<file path="src/rtl/quadrature_step_decoder.sv">
// quadrature_step_decoder: synchronizes two quadrature channels, optionally
// glitch-filters them, decodes legal Gray transitions into one-cycle steps with
// a direction, and keeps a presettable wrapping position count plus a sticky
// error flag for double-bit jumps.
// Optional feature macro: QDEC_GLITCH_FILTER_EN (per-channel stability filter).
module quadrature_step_decoder #(
  parameter int WIDTH      = 16,
  parameter int FILTER_LEN = 4
) (
  input  logic             clk,
  input  logic             reset,
  input  logic             enc_a,
  input  logic             enc_b,
  input  logic             preset,
  input  logic [WIDTH-1:0] preset_val,
  input  logic             err_clr,
  output logic [WIDTH-1:0] pos,
  output logic             step,
  output logic             dir,
  output logic             err
);

  // Channel pairs are packed as {A, B} throughout.
  logic [1:0] s1_q, s1_d;
  logic [1:0] s2_q, s2_d;
  logic [1:0] f;

  // Two-stage synchronizer inputs: stage 1 samples the pins, stage 2 follows stage 1.
  always_comb begin
    s1_d = {enc_a, enc_b};
    s2_d = s1_q;
  end

  // Synchronizer registers, cleared by reset.
  always_ff @(posedge clk) begin
    if (reset) begin
      s1_q <= 2'b00;
      s2_q <= 2'b00;
    end else begin
      s1_q <= s1_d;
      s2_q <= s2_d;
    end
  end

`ifdef QDEC_GLITCH_FILTER_EN
  localparam int SETTLE = 3 + FILTER_LEN;
  localparam int CNT_W  = $clog2(FILTER_LEN + 1);
  localparam logic [CNT_W-1:0] CNT_LAST = CNT_W'(FILTER_LEN - 1);

  logic [1:0]       f_q, f_d;
  logic [CNT_W-1:0] cnt_q [2];
  logic [CNT_W-1:0] cnt_d [2];

  // A channel level is accepted only after it has differed from the filtered
  // level for FILTER_LEN consecutive edges; any return to agreement restarts it.
  always_comb begin
    f_d = f_q;
    for (int i = 0; i < 2; i++) begin
      cnt_d[i] = '0;
      if (s2_q[i] != f_q[i]) begin
        if (cnt_q[i] == CNT_LAST) begin
          f_d[i] = s2_q[i];
        end else begin
          cnt_d[i] = cnt_q[i] + 1'b1;
        end
      end
    end
  end

  // Filter registers: filtered levels and per-channel stability counters.
  always_ff @(posedge clk) begin
    if (reset) begin
      f_q      <= 2'b00;
      cnt_q[0] <= '0;
      cnt_q[1] <= '0;
    end else begin
      f_q      <= f_d;
      cnt_q[0] <= cnt_d[0];
      cnt_q[1] <= cnt_d[1];
    end
  end

  assign f = f_q;
`else
  localparam int SETTLE = 3;

  assign f = s2_q;
`endif

  localparam int SET_W = $clog2(SETTLE + 1);
  localparam logic [SET_W-1:0] SETTLE_LAST = SET_W'(SETTLE - 1);

  typedef enum logic {
    INIT,
    TRACK
  } state_t;

  state_t           state_q, state_d;
  logic [SET_W-1:0] settle_q, settle_d;
  logic [1:0]       prev_q, prev_d;
  logic [WIDTH-1:0] pos_q, pos_d;
  logic             step_q, step_d;
  logic             dir_q, dir_d;
  logic             err_q, err_d;
  logic             is_up, is_down, is_illegal;

  // Classify the move from the previous filtered pair to the current one.
  // Up order is 00 -> 10 -> 11 -> 01 -> 00; the reverse is down; a change of
  // both bits at once cannot be attributed to a direction.
  always_comb begin
    is_up      = 1'b0;
    is_down    = 1'b0;
    is_illegal = 1'b0;
    case ({prev_q, f})
      4'b00_10, 4'b10_11, 4'b11_01, 4'b01_00: is_up      = 1'b1;
      4'b10_00, 4'b11_10, 4'b01_11, 4'b00_01: is_down    = 1'b1;
      4'b00_11, 4'b11_00, 4'b10_01, 4'b01_10: is_illegal = 1'b1;
      default: ;
    endcase
  end

  // Next-state logic: INIT waits for the synchronizer and filter to settle
  // before latching a reference pair; TRACK turns moves into steps. A new error
  // overrides err_clr, and preset overrides any count change.
  always_comb begin
    state_d  = state_q;
    settle_d = settle_q;
    prev_d   = prev_q;
    pos_d    = pos_q;
    step_d   = 1'b0;
    dir_d    = dir_q;
    err_d    = err_q;
    if (err_clr) begin
      err_d = 1'b0;
    end
    case (state_q)
      INIT: begin
        if (settle_q == SETTLE_LAST) begin
          prev_d   = f;
          state_d  = TRACK;
          settle_d = '0;
        end else begin
          settle_d = settle_q + 1'b1;
        end
      end
      TRACK: begin
        prev_d = f;
        if (is_up) begin
          step_d = 1'b1;
          dir_d  = 1'b1;
          pos_d  = pos_q + 1'b1;
        end else if (is_down) begin
          step_d = 1'b1;
          dir_d  = 1'b0;
          pos_d  = pos_q - 1'b1;
        end else if (is_illegal) begin
          err_d = 1'b1;
        end
      end
      default: state_d = INIT;
    endcase
    if (preset) begin
      pos_d = preset_val;
    end
  end

  // Decoder state and registered outputs; reset discards any pending step.
  always_ff @(posedge clk) begin
    if (reset) begin
      state_q  <= INIT;
      settle_q <= '0;
      prev_q   <= 2'b00;
      pos_q    <= '0;
      step_q   <= 1'b0;
      dir_q    <= 1'b0;
      err_q    <= 1'b0;
    end else begin
      state_q  <= state_d;
      settle_q <= settle_d;
      prev_q   <= prev_d;
      pos_q    <= pos_d;
      step_q   <= step_d;
      dir_q    <= dir_d;
      err_q    <= err_d;
    end
  end

  assign pos  = pos_q;
  assign step = step_q;
  assign dir  = dir_q;
  assign err  = err_q;

endmodule

</file>
<file path="config.mk">
export PLATFORM = asap7
export DESIGN_NAME = quadrature_step_decoder
export DESIGN_NICKNAME = d
export VERILOG_FILES = /design/src/rtl/quadrature_step_decoder.sv
export SDC_FILE = /design/constraint.sdc
export NUM_CORES = 1
export LEC_CHECK = 0
export BUFFER_PORTS_ARGS = -buffer_cell BUFx2_ASAP7_75t_R
export CAP_MARGIN = 0
export CORE_MARGIN = 3
export CORE_UTILIZATION = 55
export CORNER = TC
export CTS_CLUSTER_SIZE = 24
export DETAILED_ROUTE_END_ITERATION = 10
export HOLD_SLACK_MARGIN = 3.0
export PLACE_DENSITY = 0.81
export SYNTH_ARGS = -nofsm -noshare
export SYNTH_HDL_FRONTEND = slang
export SYNTH_SLANG_ARGS = --single-unit
</file>
<file path="constraint.sdc">
# times in ps, capacitances in fF
create_clock -name clk -period 480 [get_ports clk]
set_clock_uncertainty 15 [all_clocks]
set_input_delay 96 -clock clk [delete_from_list [all_inputs] [get_ports clk]]
set_output_delay 96 -clock clk [all_outputs]
set_load 10 [all_outputs]
</file>
==> flow_summary.json, run 1 <==
{
  "worstPathMaxFanout": 12,
  "yosysSeqAreaShare": 0.2387,
  "first_iter_violations": 53,
  "cpMaxStageDelayCell": "DFFHQNx1",
  "timing_hold_violations_final": 0,
  "grt_max_degree": 28,
  "reg2reg_setup_slack_ps": 27,
  "yosys.area_share.simple": 0.2813,
  "postRouteWirelength_um": 784,
  "finalSetupTns_ps": 0,
  "slew_viol_final": 0,
  "nets": 330,
  "ys_types": 40,
  "critPathKind": "reg -> reg",
  "via_per_inst": 7.392,
  "synth_xor_area_frac": 0.1147,
  "cts-root-buf": "BUFx2",
  "synth_nets": 306,
  "rr_worst_depth": 10,
  "ir_worst_vdd_v": 0.001573,
  "cts_resized": 0,
  "dp_hpwl_um": 588.6,
  "grt_pass1_vias": 2411,
  "cap_violations": 0,
  "setup_viol": 0,
  "ys.flop_type": "DFFHQNx1",
  "final_cell_area_um2": 37.05,
  "clkSinkCount": 28,
  "areaGrowthSynthToFinish_pct": 8.311,
  "synth_cells": 283,
  "fp.dieH_um": 13.89,
  "powerDensity_nw_per_um2": 6351,
  "max_stage_delay_ps": 76,
  "io_pins": 41,
  "tritoncts.num_buffers": 3,
  "reg2reg_from": "f[1]",
  "grt_use_total": 0.04728,
  "cts_max_level": 1,
  "dpl_cell_area_um2": 36.76,
  "setup.worst_path.start_class": "register",
  "initial_core_util": 0.5778,
  "portBuffers": 40,
  "holdPathEnd": "f[1]",
  "worstPathArrival_ps": 482,
  "netlist.top_cell.by_area": "DFFHQNx1",
  "worstPathRequired_ps": 508,
  "n_fill_cell": 352,
  "drc": 0,
  "diodes": 0,
  "max-slew-margin-rel": 0.4945,
  "syn-cell-area_um2": 34.21,
  "rsz0062_at_grt": "false",
  "post_drt_wl_per_cell_um": 2.166,
  "drive_above_1_share": 0.4183,
  "grt_pass1_wl_um": 1219,
  "tightest_slew_ps": 161.7,
  "synthArstFlopShare": 0,
  "ctsHoldBuffers": 0,
  "path_clk_slew_ps": 51,
  "period_share": 0.9446,
  "hp-class": "reg -> reg",
  "ys_ff_latch": 28,
  "max_freq_mhz": 2206,
  "synthAdderAreaFrac": 0.005968,
  "clock_path_buffers": 2,
  "min_period_ps": 453.4,
  "worstHoldStart": "s1_q[1]",
  "first_pass_iters": 4,
  "status": "finished, final reports clean",
  "cts_setup_buffers": 0,
  "gr-total-overflow": 0,
  "leakage_nw": 30.39,
  "hold_path_depth": 1,
  "clock_latency_ps": 55,
  "synth_top_area_frac": 0.2387,
  "worst_r2r_endpoint": "pos[14]",
  "ant_nets": 0,
  "die_area_um2": 192.8,
  "gp_congestion": 0.5241,
  "die_w_um": 13.89,
  "core_area_um2": 59.19,
  "vias": 2676,
  "cp_cell_sequence": "XOR2x2 > AND2x4 > INVx2 > FAx1 > OR4x1 > AO31x2 > AO222x2 > OA211x2 > XNOR2x1 > AO22x2",
  "end_kind": "register",
  "synth-compound-area-share": 0.2583,
  "synth_comb_area_leader": "simple AND/OR/NAND/NOR gates",
  "synth_top_cells_by_area": "DFFHQNx1 (24%), XNOR2x2 (8.0%), OA21x2 (6.9%)",
  "cts_tree": "built",
  "avgSynthCellArea_um2": 0.1209,
  "fp-row-count": 28,
  "fin_util": 0.6259,
  "yosys_warnings": 1
}
-- kinds of logic after synthesis --
group           after synthesis
fa+ha+maj                     1
compound gates               77
buf+inv                      51
simple gates                102
flops                        28
xor+xnor                     24
-- cell usage in the layout (no fill, tap or decap), drive strengths merged --
cell type,count
AND3,10
AOI21,2
AO222,1
OR4,14
AND2,13
XNOR2,22
DFFHQN,28
OAI21,4
BUF,46
FA,1
AO21,17
NAND3,1
NAND2,10
AO221,3
AOI221,1
NOR2,20
OR5,4
OA211,11
AO32,2
OA22,1
AO33,1
OA21,23
AO31,2
OR3,14
XOR2,2
AND4,10
AO22,9
NOR3,1
INV,28
OR2,5
-- Yosys cell counts (4+ instances only) --
cell,n
XNOR2x1,5
BUFx2,15
DFFHQNx1,28
AO21x1,17
AND2x2,12
BUFx3,4
AND4x1,10
OR2x2,5
XNOR2x2,17
OA211x2,11
OR3x1,14
NAND2x1,10
OR4x1,13
INVx1,26
NOR2x1,20
OAI21x1,4
AND3x1,10
AO22x1,7
OA21x2,23
-- routing by layer --
metal,GRT usage,wire length [um],vias up
M1,-,-,1038
M2,0.1004,282,1414
M3,0.09217,365,200
M4,0.02722,121,24
M5,0.009492,15,0
M6,0,0,0
M7,0,0,-
-- worst max-delay path by stage --
stage	cells past startpoint	to	start	slack, ps
global route	10	pos[14]	f[1]	15
finish	10	pos[14]	f[1]	27
detailed placement	10	pos[14]	f[1]	34
floorplan	12	pos[14]	prev_q[1]	50
CTS	10	pos[14]	f[1]	28
global placement	10	pos[14]	f[1]	45
-- metrics by stage --
stage / cells / power (W) / setup WS (ps) / hold slack [ps]
floorplan: 283 / 0.0001985 / 50.50 / 33.86
global placement: 358 / 0.0002072 / 45.02 / 34.77
detailed placement: 358 / 0.0002080 / 34.36 / 34.39
CTS: 362 / 0.0002361 / 28.08 / 33.76
global route: 362 / 0.0002430 / 15.05 / 32.40
finish: 362 / 0.0002353 / 26.59 / 33.33
-- critical path: cells and delay by family, from the launching register on --
family	cells	cell delay, ps
simple gates	2	80
xor+xnor	2	66
fa+ha+maj	1	48
buf+inv	1	24
compound gates	4	129
flops	1	76
-- area by class of cell --
type                            count  area (um^2)  area share
Clock buffer                        3       0.2187    0.005903
Timing Repair Buffer               43        3.178     0.08579
Inverter                           27        1.196     0.03227
Sequential cell                    28        8.165      0.2204
Tap cell                           56        1.633     0.04408
Multi-Input combinational cell    204        22.58      0.6096
Clock inverter                      1      0.07290    0.001968
-- power breakdown --
group | internal, W | total, W | switching (W)
combinational | 0.0000568 | 0.000119 | 0.0000624
sequential | 0.0000755 | 0.0000861 | 0.0000106
clock | 0.00000748 | 0.0000299 | 0.0000225
total | 0.000140 | 0.000235 | 0.0000955
-- sequential cells by signal, summed over array words and instances (netlist names), 2 cells and up --
| name | cells |
|---|---|
| s1_q | 2 |
| f | 2 |
| prev_q | 2 |
| pos | 16 |
| settle_q | 2 |
Note: power is estimated with default switching activity, not from simulation.
==> run 2, diff against run 1 <==
--- a/config.mk
+++ b/config.mk
@@ -5,6 +5,7 @@
 export SDC_FILE = /design/constraint.sdc
 export NUM_CORES = 1
 export LEC_CHECK = 0
+export ABC_AREA = 1
 export BUFFER_PORTS_ARGS = -buffer_cell BUFx2_ASAP7_75t_R
 export CAP_MARGIN = 0
 export CORE_MARGIN = 3
==> run 2 against run 1 <==
Sequential share of layout area barely moved. Clock-buffer cell count unchanged. Non-clock buffer count shrank 2. Utilization grew 3.6 points. Global-route usage fell by 0.18 points. Hold slack about the same. Cell count rose by 1.7%.
==> flow_summary.json, run 2 <==
{
  "post_drt_wl_per_cell_um": 1.883,
  "grt_pass1_wl_um": 1145,
  "cts_resized": 0,
  "finalSetupTns_ps": 0,
  "leakage_nw": 28.84,
  "worstHoldStart": "s1_q[0]",
  "rsz0062_at_grt": "false",
  "setup.worst_path.start_class": "register",
  "first_iter_violations": 36,
  "avgSynthCellArea_um2": 0.1188,
  "p_switching_w": 0.0001913,
  "io_pins": 41,
  "fp-row-count": 27,
  "reg2reg_setup_slack_ps": 51,
  "worst_r2r_endpoint": "pos[10]",
  "yosysMostFrequentCell": "INVx1",
  "power_frac_clock": 0.081,
  "netlist.top_cell.by_area": "DFFHQNx1",
  "use_m2": 0.09686,
  "crit_buf_inv": 0,
  "yosys.area_share.simple": 0.2362,
  "max_freq_mhz": 2332,
  "synthAdderAreaFrac": 0.006203,
  "cts_max_level": 1,
  "die_area_um2": 188.7,
  "max_stage_delay_ps": 80,
  "hp-class": "reg -> reg",
  "min_period_ps": 428.8,
  "synth_nets": 300,
  "portBuffers": 40,
  "place_inst": 364,
  "worstPathArrival_ps": 455,
  "grtUsagem4": 0.02472,
  "tritoncts.num_buffers": 3,
  "power_w": 0.0003822,
  "p_seq_frac": 0.233,
  "grt_max_degree": 24,
  "synth_cells": 277,
  "yosysSeqAreaShare": 0.2481,
  "yosys-top-cells-count": "INVx1 (44), AOI21x1 (32), DFFHQNx1 (28), NAND2x1 (28), NOR2x1 (22)",
  "comb_power_share": 0.686,
  "clock_path_buffers": 2,
  "synth-compound-area-share": 0.3248,
  "rr_worst_depth": 11,
  "globalRoutem3Util": 0.08532,
  "timing_hold_violations_final": 0,
  "dp_hpwl_um": 576.2,
  "holdPathEnd": "f[0]",
  "nets": 338,
  "grt_pass1_vias": 2234,
  "synth_comb_area_leader": "compound AO/OA/AOI/OAI gates",
  "synth_top_area_frac": 0.2481,
  "period_share": 0.8933,
  "via_per_inst": 6.446,
  "reg2reg_from": "f[0]",
  "first_pass_iters": 4,
  "ys_ff_latch": 28,
  "setup_viol": 0,
  "swShare": 0.5005,
  "drc": 0,
  "cpMaxStageDelayCell": "DFFHQNx1",
  "syn-cell-area_um2": 32.91,
  "fp.dieH_um": 13.74,
  "areaGrowthSynthToFinish_pct": 12.45,
  "top_usage_layer": "M2",
  "die_w_um": 13.74,
  "synthArstFlopShare": 0,
  "cts-root-buf": "BUFx2",
  "yosys_warnings": 1,
  "tightest_slew_ps": 115.9,
  "gp_congestion": 0.5355,
  "layout_commonest_cell": "INVx1",
  "critPathKind": "reg -> reg",
  "fin_util": 0.6620,
  "cts_setup_buffers": 0,
  "crit_family": "simple AND/OR/NAND/NOR gates",
  "slew_viol_final": 0,
  "worstPathRequired_ps": 506,
  "final_cells": 368,
  "final_cell_mix": "INVx1 (44), BUFx2 (43), AOI21x1 (32)",
  "cp_cell_sequence": "XNOR2x1 > NAND2x2 > FAx1 > AOI21x1 > NAND2x1 > NOR2x1 > NOR2x1 > OAI21x1 > OR2x2 > NAND2x1 > AOI21x1",
  "ys.flop_type": "DFFHQNx1",
  "synth_xor_area_frac": 0.1028,
  "hold_path_depth": 1,
  "initial_core_util": 0.5887,
  "ant_nets": 0,
  "core_area_um2": 55.90,
  "ctsHoldBuffers": 0,
  "ir_worst_vdd_v": 0.002596,
  "diodes": 0,
  "timing.hold.ws_ps": 33.36,
  "gr-total-overflow": 0,
  "cap_violations": 0,
  "postRouteWirelength_um": 693,
  "worstPathMaxFanout": 23,
  "end_kind": "register",
  "drive_above_1_share": 0.3344,
  "synth_top_cells_by_area": "DFFHQNx1 (25%), AOI21x1 (11%), XOR2x2 (7.8%)",
  "vias": 2372,
  "max-slew-margin-rel": 0.6378,
  "status": "finished, final reports clean",
  "path_clk_slew_ps": 54,
  "clkSinkCount": 28,
  "largest_register_ffs": 16,
  "clock_latency_ps": 56,
  "ys_types": 28,
  "intPower_w": 0.0001909,
  "cts_tree": "built",
  "grt_use_total": 0.04547,
  "powerDensity_nw_per_um2": 10330
}
-- run 2: changes by cell type after synthesis, moves of 11 or more --
| cell | previous run | this run |
|---|---|---|
| AOI21x1 | 2 | 32 |
| XNOR2x2 | 17 | 4 |
| BUFx2 | 15 | 4 |
| NAND2x1 | 10 | 28 |
| OAI21x1 | 4 | 18 |
| OR4x1 | 13 | 0 |
| XOR2x2 | 2 | 16 |
| INVx1 | 26 | 44 |
-- run 2: worst reg2reg max path, stage by stage, from the launching register on --
cell      delay (ps)
DFFHQNx1          80
XNOR2x1           46
NAND2x2           60
FAx1              60
AOI21x1           33
NAND2x1           21
NOR2x1            15
NOR2x1            21
OAI21x1           19
OR2x2             23
NAND2x1            9
AOI21x1           12
-- run 2: layout make-up --
class	instances	area (um^2)
multi-input combinational	197	22.05
fill	322	18.90
sequential	28	8.165
timing repair buffer	41	3.003
inverter	44	1.925
tap	54	1.575
clock buffer	3	0.2187
clock inverter	1	0.07290
-- run 2: kinds of logic after synthesis --
family | Yosys count
AOI/OAI and AO/OA | 93
adders and majority gates | 1
xor gates and xnor gates | 21
and+or+nand+nor | 82
DFF | 28
buffers and inverters | 52
-- run 2: worst max-delay path by stage --
stage | from | endpoint | cells past startpoint
after global routing | f[0] | pos[10] | 11
after floorplan | f[0] | pos[10] | 13
final | f[0] | pos[10] | 11
after detailed placement | f[0] | pos[10] | 11
after global placement | f[0] | pos[10] | 11
after CTS | f[0] | pos[10] | 11
-- run 2: power groups by stage --
stage	clock, W	combinational, W	sequential (W)
after floorplan	0	0.000242	0.0000913
after global routing	0.0000329	0.000276	0.0000896
after CTS	0.0000311	0.000263	0.0000889
after global placement	0	0.000261	0.0000920
final	0.0000310	0.000262	0.0000889
after detailed placement	0	0.000263	0.0000921
-- run 2: per-stage QoR --
stage | setup WS [ps] | area [um^2]
3_3_place_gp | 78.52 | 36.71
3_5_place_dp | 71.07 | 36.71
4_1_cts | 61.17 | 37.00
5_1_grt | 40.87 | 37.00
2_1_floorplan | 88.42 | 32.91
6_report | 51.22 | 37.00
-- run 2: metal layers --
metal  up-vias  wire, um  part of all wire
M7           -         0                 0
M6           0         0                 0
M5           0        26             0.038
M4          23        84              0.12
M3         110       321              0.46
M2        1267       260              0.38
M1         972         -                 -
==> run 3, diff against run 2 <==
--- a/config.mk
+++ b/config.mk
@@ -15,6 +15,7 @@
 export DETAILED_ROUTE_END_ITERATION = 10
 export HOLD_SLACK_MARGIN = 3.0
 export PLACE_DENSITY = 0.81
+export RECOVER_POWER = 25
 export SYNTH_ARGS = -nofsm -noshare
 export SYNTH_HDL_FRONTEND = slang
 export SYNTH_SLANG_ARGS = --single-unit
==> constraint.sdc (replaced) <==
# times in ps, capacitances in fF
create_clock -name clk -period 480 [get_ports clk]
set_clock_uncertainty 15 [all_clocks]
set_input_delay 72 -clock clk [delete_from_list [all_inputs] [get_ports clk]]
set_output_delay 72 -clock clk [all_outputs]
set_load 10 [all_outputs]
==> run 3 against run 2 <==
Critical path depth is the same. Highest routed layer unchanged. Non-clock buffer count stayed put. Sequential share of layout area unchanged. Final area unchanged. Clock-buffer cell count is the same. Global-route usage is 0.25 points lower. Cell count unchanged. Hold slack worse by 21 ps. Die area is the same.
==> flow_summary.json, run 3 (same netlist as run 2, synthesis figures left out) <==
{
  "path_clk_slew_ps": 51,
  "post_drt_wl_per_cell_um": 1.823,
  "n_fill_cell": 333,
  "place_inst": 364,
  "ir_worst_vdd_v": 0.002415,
  "grt_max_degree": 24,
  "cts_setup_buffers": 0,
  "status": "finished, final reports clean",
  "fp-row-count": 27,
  "rr_worst_depth": 11,
  "setup_ws_ps": 55.57,
  "layout_commonest_cell": "INVx1",
  "fp.dieH_um": 13.74,
  "leakage_nw": 28.84,
  "globalRoutem3Util": 0.08018,
  "min_period_ps": 424.4,
  "first_iter_violations": 28,
  "powerDensity_nw_per_um2": 10280,
  "top_usage_layer": "M2",
  "portBuffers": 40,
  "max_freq_mhz": 2356,
  "holdPathEnd": "s1_q[1]",
  "setup.worst_path.start_class": "register",
  "wl_m4_um": 83,
  "via_per_inst": 6.342,
  "final_cell_mix": "INVx1 (44), BUFx2 (43), AOI21x1 (32)",
  "grtUsagem4": 0.02636,
  "cts-root-buf": "BUFx2",
  "dp_hpwl_um": 556,
  "largest_register_ffs": 16,
  "dpl_worst_slack_ps": 72.27,
  "die_w_um": 13.74,
  "worst_r2r_endpoint": "pos[10]",
  "use_m2": 0.08936,
  "clkSinkCount": 28,
  "ant_nets": 0,
  "clock_path_buffers": 2,
  "final_cells": 368,
  "tightest_slew_ps": 110.7,
  "drc": 0,
  "postRouteWirelength_um": 671,
  "cts_tree": "built",
  "clock_latency_ps": 55,
  "vias": 2334,
  "initial_core_util": 0.5887,
  "reg2reg_setup_slack_ps": 56,
  "grt_pass1_vias": 2183,
  "reg2reg_from": "prev_q[1]",
  "worstPathMaxFanout": 23,
  "first_pass_iters": 4,
  "cts_max_level": 1,
  "timing_hold_violations_final": 0,
  "drive_above_1_share": 0.3344,
  "slew_viol_final": 0,
  "period_share": 0.8842,
  "io_pins": 41,
  "hp-class": "in -> reg",
  "nets": 338,
  "worstHoldStart": "enc_a",
  "worstPathRequired_ps": 505,
  "max-slew-margin-rel": 0.6540,
  "hold_path_depth": 2,
  "die_area_um2": 188.7,
  "setup_viol": 0,
  "cap_violations": 0,
  "m2Wirelength_um": 263,
  "fin_util": 0.6620,
  "gp_congestion": 0.5304,
  "gr-total-overflow": 0,
  "finalSetupTns_ps": 0,
  "grt_use_total": 0.04293,
  "tritoncts.num_buffers": 3,
  "end_kind": "register",
  "worstPathArrival_ps": 449,
  "grt_pass1_wl_um": 1077,
  "core_area_um2": 55.90,
  "areaGrowthSynthToFinish_pct": 12.45,
  "critPathKind": "reg -> reg",
  "diodes": 0,
  "cts_resized": 0,
  "ctsHoldBuffers": 0,
  "rsz0062_at_grt": "false",
  "wl_m3_um": 301
}
run 3: routing by layer:
layer	share of wire	vias to the layer above
M1	-	971
M2	0.39	1239
M3	0.45	101
M4	0.12	23
M5	0.034	0
M6	0	0
M7	0	-
run 3: power breakdown:
group | leakage [nW] | switching, W | internal, W
Sequential | 6.30 | 0.00000727 | 0.0000815
Combinational | 22.3 | 0.000160 | 0.000102
Clock | 0.281 | 0.0000226 | 0.00000749
Total | 28.8 | 0.000190 | 0.000191
run 3: worst max path at each step:
stage,slack [ps],to,startpoint
floorplan,88,pos[10],f[0]
global placement,78,pos[10],f[0]
detailed placement,72,pos[10],f[0]
CTS,62,pos[10],prev_q[1]
global route,38,pos[10],prev_q[1]
finish,56,pos[10],prev_q[1]
run 3: layout make-up:
| class | count | area, um^2 | area share |
|---|---|---|---|
| clock buffers | 3 | 0.2187 | 0.005910 |
| clock inverters | 1 | 0.07290 | 0.001970 |
| inverters | 44 | 1.925 | 0.05201 |
| multi-input cells | 197 | 22.05 | 0.5957 |
| flip-flops and latches | 28 | 8.165 | 0.2206 |
| well taps | 54 | 1.575 | 0.04255 |
| repair buffers | 41 | 3.003 | 0.08117 |
run 3: worst max-delay path, stage by stage (launching register included):
cell	delay [ps]
DFFHQNx1	78
XNOR2x1	46
NAND2x2	59
FAx1	47
AOI21x1	33
NAND2x1	20
NOR2x1	15
NOR2x1	21
OAI21x1	20
OR2x2	23
NAND2x1	9
AOI21x1	12
run 3: stage by stage:
| stage | instance area, um^2 | total power [W] | hold WS [ps] |
|---|---|---|---|
| global route | 37.00 | 0.0003973 | 7.860 |
| detailed placement | 36.71 | 0.0003539 | 34.44 |
| CTS | 37.00 | 0.0003824 | 11.74 |
| finish | 37.00 | 0.0003805 | 12.06 |
| floorplan | 32.91 | 0.0003332 | 33.47 |
| global placement | 36.71 | 0.0003528 | 34.12 |
